[src/rtl/byte_demux_pkg.sv]
// Shared types and constants for the byte-wide expansion-bus responder.
//   state_e  : responder FSM states
//   BE_*     : byte-enable codes, indexed [0:1] with be[0] = bits 0:7 (even),
//              be[1] = bits 8:15 (odd)
package byte_demux_pkg;

  typedef enum logic [2:0] {
    ST_IDLE,
    ST_FLUSH,
    ST_RD_WAIT,
    ST_WR_WAIT,
    ST_DONE
  } state_e;

  localparam logic [0:1] BE_WORD = 2'b11;
  localparam logic [0:1] BE_EVEN = 2'b10;
  localparam logic [0:1] BE_ODD  = 2'b01;

endpackage

[src/rtl/byte_demultiplexer.sv]
// Far-end responder of the 8-bit expansion bus. Byte cycles (odd byte first,
// even second) are turned into 16-bit word accesses on a req/ack port.
// Read pairs share one word fetch, write pairs merge into one full-word
// write, and a stranded odd byte is flushed as a byte-enabled write.
//
// Ports
//   clk, reset            : clock, synchronous active-high reset
//   memen8, we8, a8, a15  : bus cycle strobe, direction, word addr, byte select
//   d8 / q8               : bus write data / registered bus read data
//   rdy8                  : bus ready (0 = wait state), combinational
//   mem_req/we/addr/be/d  : word request side, held until mem_ack
//   mem_q, mem_ack        : word read data and completion
module byte_demultiplexer
  import byte_demux_pkg::*;
(
  input  logic        clk,
  input  logic        reset,
  input  logic        memen8,
  input  logic        we8,
  input  logic [0:14] a8,
  input  logic        a15,
  input  logic [0:7]  d8,
  output logic [0:7]  q8,
  output logic        rdy8,
  output logic        mem_req,
  output logic        mem_we,
  output logic [0:14] mem_addr,
  output logic [0:1]  mem_be,
  output logic [0:15] mem_d,
  input  logic [0:15] mem_q,
  input  logic        mem_ack
);

  state_e      state_q;
  logic        memen8_q;
  logic [0:15] word_latch_q;
  logic [0:14] latch_addr_q;
  logic        rd_valid_q;
  logic        odd_pend_q;
  // Set after the flush ack: the captured access is issued next cycle, which
  // gives the one-cycle gap on mem_req between the two requests.
  logic        issue_q;

  logic        cap_we_q;
  logic        cap_odd_q;
  logic [0:14] cap_addr_q;
  logic [0:7]  cap_d_q;

  logic [0:7]  q8_q;
  logic        mem_req_q;
  logic        mem_we_q;
  logic [0:14] mem_addr_q;
  logic [0:1]  mem_be_q;
  logic [0:15] mem_d_q;

  logic        start;
  logic        need_flush;
  logic        issue;
  logic        ack;
  logic        acc_we;
  logic        acc_odd;
  logic [0:14] acc_addr;
  logic [0:7]  acc_d;
  logic        rd_hit;
  logic        wr_pair;
  state_e      state_end;

  assign start = memen8 & ~memen8_q & (state_q == ST_IDLE);

  // Only an even write to the latched word may complete a pending odd byte;
  // anything else must push it out first.
  assign need_flush = odd_pend_q & ~(we8 & ~a15 & (a8 == latch_addr_q));

  assign issue = (start & ~need_flush) | ((state_q == ST_FLUSH) & issue_q);
  assign ack   = mem_req_q & mem_ack;

  // The access being processed: live bus at start, captured copy after a flush.
  assign acc_we   = start ? we8 : cap_we_q;
  assign acc_odd  = start ? a15 : cap_odd_q;
  assign acc_addr = start ? a8  : cap_addr_q;
  assign acc_d    = start ? d8  : cap_d_q;

  assign rd_hit  = rd_valid_q & (acc_addr == latch_addr_q);
  assign wr_pair = odd_pend_q & (acc_addr == latch_addr_q);

  // If the bus cycle already ended, skip DONE and return straight to IDLE.
  assign state_end = memen8 ? ST_DONE : ST_IDLE;

  assign rdy8 = ~(start | (state_q == ST_FLUSH) | (state_q == ST_RD_WAIT) |
                  (state_q == ST_WR_WAIT));

  assign q8       = q8_q;
  assign mem_req  = mem_req_q;
  assign mem_we   = mem_we_q;
  assign mem_addr = mem_addr_q;
  assign mem_be   = mem_be_q;
  assign mem_d    = mem_d_q;

  always_ff @(posedge clk) begin
    if (reset) begin
      state_q      <= ST_IDLE;
      memen8_q     <= 1'b1;  // a cycle in flight at reset release is ignored
      word_latch_q <= '0;
      latch_addr_q <= '0;
      rd_valid_q   <= 1'b0;
      odd_pend_q   <= 1'b0;
      issue_q      <= 1'b0;
      cap_we_q     <= 1'b0;
      cap_odd_q    <= 1'b0;
      cap_addr_q   <= '0;
      cap_d_q      <= '0;
      q8_q         <= '0;
      mem_req_q    <= 1'b0;
      mem_we_q     <= 1'b0;
      mem_addr_q   <= '0;
      mem_be_q     <= '0;
      mem_d_q      <= '0;
    end else begin
      memen8_q <= memen8;

      if (start) begin
        cap_we_q   <= we8;
        cap_odd_q  <= a15;
        cap_addr_q <= a8;
        cap_d_q    <= d8;
      end

      if (issue) begin
        issue_q <= 1'b0;
        if (!acc_we) begin
          if (!acc_odd && rd_hit) begin
            // Second half of a read pair: served from the latch.
            if (memen8) q8_q <= word_latch_q[0:7];
            rd_valid_q <= 1'b0;
            state_q    <= state_end;
          end else begin
            state_q    <= ST_RD_WAIT;
            mem_req_q  <= 1'b1;
            mem_we_q   <= 1'b0;
            mem_addr_q <= acc_addr;
            mem_be_q   <= BE_WORD;
          end
        end else if (acc_odd) begin
          // Odd write is only parked; it goes out with the even byte or a flush.
          word_latch_q[8:15] <= acc_d;
          latch_addr_q       <= acc_addr;
          odd_pend_q         <= 1'b1;
          rd_valid_q         <= 1'b0;
          state_q            <= state_end;
        end else begin
          rd_valid_q <= 1'b0;
          state_q    <= ST_WR_WAIT;
          mem_req_q  <= 1'b1;
          mem_we_q   <= 1'b1;
          mem_addr_q <= acc_addr;
          if (wr_pair) begin
            mem_be_q <= BE_WORD;
            mem_d_q  <= {acc_d, word_latch_q[8:15]};
          end else begin
            mem_be_q <= BE_EVEN;
            mem_d_q  <= {acc_d, 8'h00};
          end
        end
      end else if (start) begin
        // start without issue means a flush is needed first.
        if (we8) rd_valid_q <= 1'b0;
        state_q    <= ST_FLUSH;
        issue_q    <= 1'b0;
        mem_req_q  <= 1'b1;
        mem_we_q   <= 1'b1;
        mem_addr_q <= latch_addr_q;
        mem_be_q   <= BE_ODD;
        mem_d_q    <= {8'h00, word_latch_q[8:15]};
      end else begin
        unique case (state_q)
          ST_FLUSH: begin
            if (ack) begin
              mem_req_q  <= 1'b0;
              odd_pend_q <= 1'b0;
              issue_q    <= 1'b1;
            end
          end
          ST_RD_WAIT: begin
            if (ack) begin
              mem_req_q <= 1'b0;
              if (cap_odd_q) begin
                // Latch update applies even if the bus cycle was abandoned.
                word_latch_q <= mem_q;
                latch_addr_q <= mem_addr_q;
                rd_valid_q   <= 1'b1;
                if (memen8) q8_q <= mem_q[8:15];
              end else if (memen8) begin
                q8_q <= mem_q[0:7];
              end
              state_q <= state_end;
            end
          end
          ST_WR_WAIT: begin
            if (ack) begin
              mem_req_q <= 1'b0;
              if (mem_be_q == BE_WORD) odd_pend_q <= 1'b0;
              state_q <= state_end;
            end
          end
          ST_DONE: begin
            if (!memen8) state_q <= ST_IDLE;
          end
          default: ;
        endcase
      end
    end
  end

endmodule

[config.mk]
export PLATFORM = ihp-sg13g2
export DESIGN_NAME = byte_demultiplexer
export DESIGN_NICKNAME = d
export VERILOG_FILES = /design/src/rtl/byte_demux_pkg.sv /design/src/rtl/byte_demultiplexer.sv
export SDC_FILE = /design/constraint.sdc
export NUM_CORES = 1
export LEC_CHECK = 0
export BUFFER_PORTS_ARGS = -buffer_cell sg13g2_buf_2
export CAP_MARGIN = 20
export CORE_ASPECT_RATIO = 0.5
export CORE_MARGIN = 20
export CORE_UTILIZATION = 52
export DETAILED_ROUTE_END_ITERATION = 8
export PLACE_DENSITY = 0.78
export SLEW_MARGIN = 20
export SYNTH_ARGS = -nofsm -noshare
export SYNTH_HDL_FRONTEND = slang
export SYNTH_SLANG_ARGS = --single-unit
export TNS_END_PERCENT = 1
[constraint.sdc]
create_clock -name clk -period 1.7 [get_ports clk]
set_input_delay 0.255 -clock clk [delete_from_list [all_inputs] [get_ports clk]]
set_output_delay 0.255 -clock clk [all_outputs]
set_load 0.02 [all_outputs]
==> impl_metrics.py, run 1 <==
metrics = {
    "sta": {
        "fin_hold_ws_ns": 0.141,
        "period_needed_ns": 1.80,
        "worst_pin_slew_ns": 0.350,
        "fmax_ghz": 0.556,
        "skew_ns": 0.00529,
        "slew_headroom_pct": 86.0,
        "fin_ws_ns": -0.100,
        "drv_slew": 0,
        "setup_violations": 57,
        "hold_viol": 0,
        "fin_crit_sh_pct": 106,
        "grt_setup_unrepaired": "yes",
        "drv_fanout": 1,
    },
    "die": {
        "die_w_um": 242,
        "coreArea_mm2": 0.0199,
        "initial_core_util_pct": 53.6,
        "die_h_um": 141,
        "row_count": 26,
        "n_tap_cell": 0,
        "die_area_mm2": 0.0342,
        "ios": 89,
    },
    "synthesis": {
        "syn_area_mm2": 0.0106,
        "synth_top_area_cell": "dfrbpq_1",
        "synth_top_area_share_pct": 48.8,
        "ys_seq_elements": 106,
        "syn_inst": 663,
        "synthSimpleGateAreaFrac_pct": 23.1,
        "synth-xor-area-share_pct": 1.77,
        "ys_top_cells_by_area": "dfrbpq_1 49%, a21oi_1 7.3%, mux2_1 5.1%",
        "synth_comb_area_leader": "simple AND/OR/NAND/NOR gates",
        "synthMuxAreaShare_pct": 5.11,
        "ys_seq_area_share_pct": 48.8,
        "ys_types": 31,
        "syn_avg_cell_area_um2": 16.1,
        "ys.warnings.count": 1,
        "synth_compound_area_share_pct": 14.3,
    },
    "finish": {
        "area_growth_pct": 29.7,
        "most-common-layout-cells": "106 x tiehi, 105 x buf_2, 103 x dfrbpq_1",
        "drive_above_1_share_pct": 17.2,
        "nets": 1003,
        "antennaDiodeCount": 0,
        "final_common_cell": "tiehi",
        "utilization_pct": 69.5,
    },
    "outcome": {
        "status": "finished, violations left",
        "violations": "fanout limit, setup timing",
    },
    "power": {
        "intPower_mw": 5.03,
        "switching_share_pct": 16.1,
        "ir_drop_uv": 9460,
        "leakagePower_nw": 464,
        "clkPwrFrac_pct": 35.9,
        "power_density_mw_per_mm2": 434,
        "share_comb_of_total_power_pct": 6.9,
        "p_sw_mw": 0.968,
        "p_seq_share_pct": 57.2,
    },
    "cts": {
        "cts.sinks": 106,
        "clk_pin_slew_ns": 0.03,
        "clk_path_buf_depth": 2,
        "cts_root_buf": "buf_8",
        "htreeDepth": 4,
        "clock_latency_ns": 0.30,
        "tritoncts": "done",
        "numCtsBuffers": 17,
    },
    "setup_path": {
        "crit_type": "reg2reg",
        "critical_path_required_ns": 1.88,
        "arrival_ns": 1.98,
        "crit_fanout": 8,
        "crit_path_start_kind": "flop",
        "critPathCaptureType": "flop",
    },
    "route": {
        "remaining_drc_errors": 0,
        "routed-via-count": 5419,
        "dr.first_iter.drc_count": 267,
        "drtPass1Iterations": 5,
        "wirelength_mm": 22.6,
        "antenna_left": 0,
        "detail_route.vias_per_cell": 5.63,
        "routedWlPerCell_um": 23.5,
    },
    "global_routing": {
        "grt_pass1_vias": 5602,
        "antenna_found_initial": 0,
        "grt.total_usage_pct": 8.87,
        "grt_max_degree": 17,
        "grt_pass1_wl_mm": 35.6,
        "grt_overflow": 0,
    },
    "run": {
        "cap_violations": 0,
    },
    "placed_design": {
        "preCtsSetupSlack_ns": -0.261,
        "hpwlAfterDp_mm": 18.0,
        "io_buffer_count": 88,
        "routabilityCongestion": 0.486,
    },
    "worst_hold_path": {
        "holdCritPathClass": "in2reg",
    },
}
power by group through the flow:
stage	clock [mW]	sequential, mW	combinational [mW]
floorplan	0	3.47	0.223
global placement	0	3.46	0.372
detailed placement	0	3.46	0.378
CTS	2.18	3.43	0.389
global route	2.28	3.43	0.450
finish	2.15	3.43	0.412
through the flow:
| stage | instances | cell area, um2 | TNS (ns) | power (mW) |
|---|---|---|---|---|
| after floorplan | 768 | 11400 | -0.00810 | 3.69 |
| after global placement | 937 | 12900 | -8.76 | 3.83 |
| after detailed placement | 937 | 12900 | -13.87 | 3.84 |
| after CTS | 961 | 13700 | -1.76 | 6.00 |
| after global routing | 962 | 13800 | -9.57 | 6.16 |
| final | 962 | 13800 | -2.60 | 6.00 |
layout make-up:
class,count,area [um2]
clock buffers,17,749
clock inverters,6,32.7
tie cells,106,769
multi-input cells,475,4780
flip-flops and latches,106,5200
repair buffers,225,2120
inverters,27,149
fillers,960,6050
state kept, by name, summed over array words and instances (netlist names):
signal / cells
mem_d: 16
word_latch_q: 16
cap_addr_q: 15
latch_addr_q: 15
mem_addr: 15
cap_d_q: 8
q8: 8
state_q: 3
mem_be: 2
cap_odd_q: 1
cap_we_q: 1
issue_q: 1
mem_req: 1
mem_we: 1
memen8_q: 1
odd_pend_q: 1
rd_valid_q: 1
layer usage:
layer	share of wire, %	up-vias	routed length (um)	track usage, %
Metal5	0	-	0	0
Metal4	4.5	0	1030	0.301
Metal3	41	153	9290	13.4
Metal2	54	2426	12300	23.0
Metal1	-	2840	-	-
synth_stat cells (all sizes together):
cell    number
o21ai       52
or4         16
nand2       46
nor4        11
buf         54
a21o        11
nor2        55
and2        40
and4         4
dfrbpq     106
nand4        4
xor2         9
a21oi       86
inv         27
a22oi        7
a221oi       4
mux2        30
nand2b      19
nand3b       1
nand3       19
tiehi        1
xnor2        4
or2          2
nor2b       34
nor3        21
critical path, cell delays in order, from the launching register on:
cell and delay [ns]:
dfrbpq_1 0.16, nand2b_2 0.10, or4_1 0.18, buf_8 0.10, buf_8 0.09, mux2_1 0.15, nor2_2 0.04, nor4_2 0.20
buf_1 0.12, nand3_1 0.10, a221oi_1 0.16, buf_2 0.16, a21o_1 0.12
cell families (layout without fill, tap and decap cells):
logic type / count (synthesis) / after routing
xor gates and xnor gates: 13 / 13
other: 1 / 106
muxes: 30 / 30
DFF: 106 / 106
buffers and inverters: 81 / 275
AOI/OAI and AO/OA: 160 / 160
and+or+nand+nor: 272 / 272
repair_timing:
item / CTS / global route
resized for setup: 16 / 11
pin swaps: 17 / 9
setup buffers: 1 / 1
setup endpoints to repair: 68 / 70
hold buffers: 0 / 0
cloned: 0 / 0
path summary, 6_finish.rpt:
path	startpoint	end	slack (ns)	depth (start not counted)
hold reg to reg	q8[5]	q8[5]	0.29	2
setup / recovery	memen8_q	mem_d[9]	-0.1	12
setup reg to reg	memen8_q	mem_d[9]	-0.1	12
hold / removal	mem_q[6]	word_latch_q[6]	0.14	3
Note: power is estimated with default switching activity, not from simulation.
==> run 2: changes to the inputs <==
==> constraint.sdc (replaced) <==
create_clock -name clk -period 1.7 [get_ports clk]
set_input_delay 0.34 -clock clk [delete_from_list [all_inputs] [get_ports clk]]
set_output_delay 0.34 -clock clk [all_outputs]
set_load 0.02 [all_outputs]
==> impl_metrics.py, run 2 (synthesis results as in run 1) <==
metrics = {
    "power": {
        "ir_drop_uv": 8430,
        "finalPower_mw": 6.00,
        "leakagePower_nw": 450,
        "power_density_mw_per_mm2": 424,
    },
    "global_routing": {
        "grt_pass1_vias": 5449,
        "grt.total_usage_pct": 8.76,
        "grt_overflow": 0,
        "grt_max_degree": 17,
        "antenna_found_initial": 0,
        "grt_pass1_wl_mm": 34.9,
    },
    "sta": {
        "grt_setup_unrepaired": "yes",
        "fin_tns_setup_ns": -5.59,
        "slew_headroom_pct": 85.7,
        "period_needed_ns": 1.88,
        "drv_slew": 0,
        "drv_fanout": 1,
        "setup_violations": 59,
        "fin_ws_ns": -0.177,
        "skew_ns": 0.00791,
        "fmax_ghz": 0.533,
        "worst_pin_slew_ns": 0.358,
        "fin_hold_ws_ns": 0.222,
        "hold_viol": 0,
        "fin_crit_sh_pct": 110,
    },
    "die": {
        "die_area_mm2": 0.0342,
        "coreArea_mm2": 0.0199,
        "ios": 89,
        "die_w_um": 242,
        "row_count": 26,
        "n_tap_cell": 0,
        "initial_core_util_pct": 53.6,
        "die_h_um": 141,
    },
    "placed_design": {
        "dp_cells": 956,
        "place_area_mm2": 0.0130,
        "io_buffer_count": 88,
        "hpwlAfterDp_mm": 18.1,
        "routabilityCongestion": 0.489,
    },
    "route": {
        "wirelength_mm": 23.2,
        "drtPass1Iterations": 4,
        "dr.first_iter.drc_count": 460,
        "dr_wl_metal4_mm": 1.19,
        "routedWlPerCell_um": 23.5,
        "routed-via-count": 5578,
        "metal3_length_mm": 9.29,
        "remaining_drc_errors": 0,
        "metal2Wirelength_mm": 12.8,
        "detail_route.vias_per_cell": 5.65,
        "antenna_left": 0,
    },
    "setup_path": {
        "r2r_end": "mem_d[11]",
        "path_cells": "nand2b_2, or4_1, buf_8, buf_16, mux2_1, nor2_2, nor4_2, buf_1, nand3_1, a221oi_1, buf_2, a21o_1",
        "crit_path_start_kind": "flop",
        "r2r_cells": 12,
        "startpoint": "memen8_q",
        "worst_path_max_delay_cell": "nor4_2",
        "crit_fanout": 8,
        "endpoint": "mem_d[11]",
        "rrSetupSlack_ns": -0.18,
        "regToRegStartpoint": "memen8_q",
        "arrival_ns": 2.06,
        "critPathMaxStageDelay_ns": 0.22,
        "critical_path_required_ns": 1.88,
        "critPathCaptureType": "flop",
        "crit_type": "reg2reg",
    },
    "finish": {
        "area_growth_pct": 32.9,
        "final_common_cell": "buf_2",
        "finalInstanceArea_mm2": 0.0142,
        "most-common-layout-cells": "116 x buf_2, 111 x buf_1, 106 x dfrbpq_1, 106 x tiehi, 81 x a21oi_1",
        "antennaDiodeCount": 0,
        "drive_above_1_share_pct": 19.1,
        "final_cells": 987,
        "nets": 1028,
    },
    "run": {
        "cap_violations": 0,
    },
    "cts": {
        "numCtsBuffers": 17,
        "clk_path_buf_depth": 2,
        "clk_pin_slew_ns": 0.03,
        "cts.sinks": 106,
        "clock_latency_ns": 0.30,
        "ctsHoldBuffers": 0,
        "tritoncts": "done",
        "htreeDepth": 4,
        "cts_root_buf": "buf_8",
    },
    "worst_hold_path": {
        "holdCritPathClass": "in2reg",
    },
    "outcome": {
        "status": "finished, violations left",
        "violations": "fanout limit, setup timing",
    },
}
[run 2: cell count changes in the layout (fill, tap and decap cells not counted), moves of 3 or more]
cell,previous run,this run
dfrbpq_1,103,106
nor3_2,1,13
buf_4,10,5
dfrbpq_2,3,0
buf_8,15,18
nor3_1,20,8
buf_2,105,116
buf_1,96,111
[run 2: worst min-delay path by stage]
stage / cells after the start / slack [ns] / endpoint / from
6_report: 3 / 0.22 / word_latch_q[2] / mem_q[2]
3_5_place_dp: 2 / 0.28 / q8[4] / q8[4]
4_1_cts: 3 / 0.21 / word_latch_q[6] / mem_q[6]
2_1_floorplan: 2 / 0.27 / word_latch_q[10] / word_latch_q[10]
3_3_place_gp: 2 / 0.28 / q8[5] / q8[5]
5_1_grt: 3 / 0.20 / word_latch_q[0] / mem_q[0]
[run 2: report_power, final]
part           total (mW)  internal, mW  switching (mW)
sequential           3.43          3.42          0.0127
combinational       0.425         0.191           0.234
clock                2.14          1.42           0.725
total                6.00          5.03           0.971
[run 2: per-layer routing]
metal | track usage [%] | up-vias | share of wire [%]
Metal2 | 23.1 | 2467 | 55
Metal4 | 0.183 | 0 | 5.1
Metal5 | 0 | - | 0
Metal3 | 13.0 | 216 | 40
Metal1 | - | 2895 | -
[run 2: worst max-delay path: cells and delay by family, from the launching register on]
kind / cells / cell delay [ns]
AOI/OAI and AO/OA: 2 / 0.31
buffers and inverters: 4 / 0.47
DFF: 1 / 0.16
muxes: 1 / 0.15
and+or+nand+nor: 5 / 0.67
[run 2: repair_timing]
action | CTS | global route
endpoints found under the hold margin | 0 | 0
gates cloned | 0 | 0
resized for setup | 10 | 37
setup endpoints to repair | 66 | 70
setup buffers | 2 | 6
pin swaps | 19 | 23
[run 2: per-stage QoR]
stage          setup slack (ns)  util (%)
4_1_cts                  -0.120      70.0
6_report                 -0.177      71.2
3_5_place_dp             -0.339      65.7
5_1_grt                  -0.293      71.2
3_3_place_gp             -0.268      65.7
2_1_floorplan           -0.0860         -
[run 2: final cells by class]
class,instances,area (um2)
Clock buffer,17,749
Clock inverter,6,32.7
Fill cell,910,5710
Inverter,27,147
Multi-Input combinational cell,475,4880
Sequential cell,106,5190
Tie cell,106,769
Timing Repair Buffer,250,2380
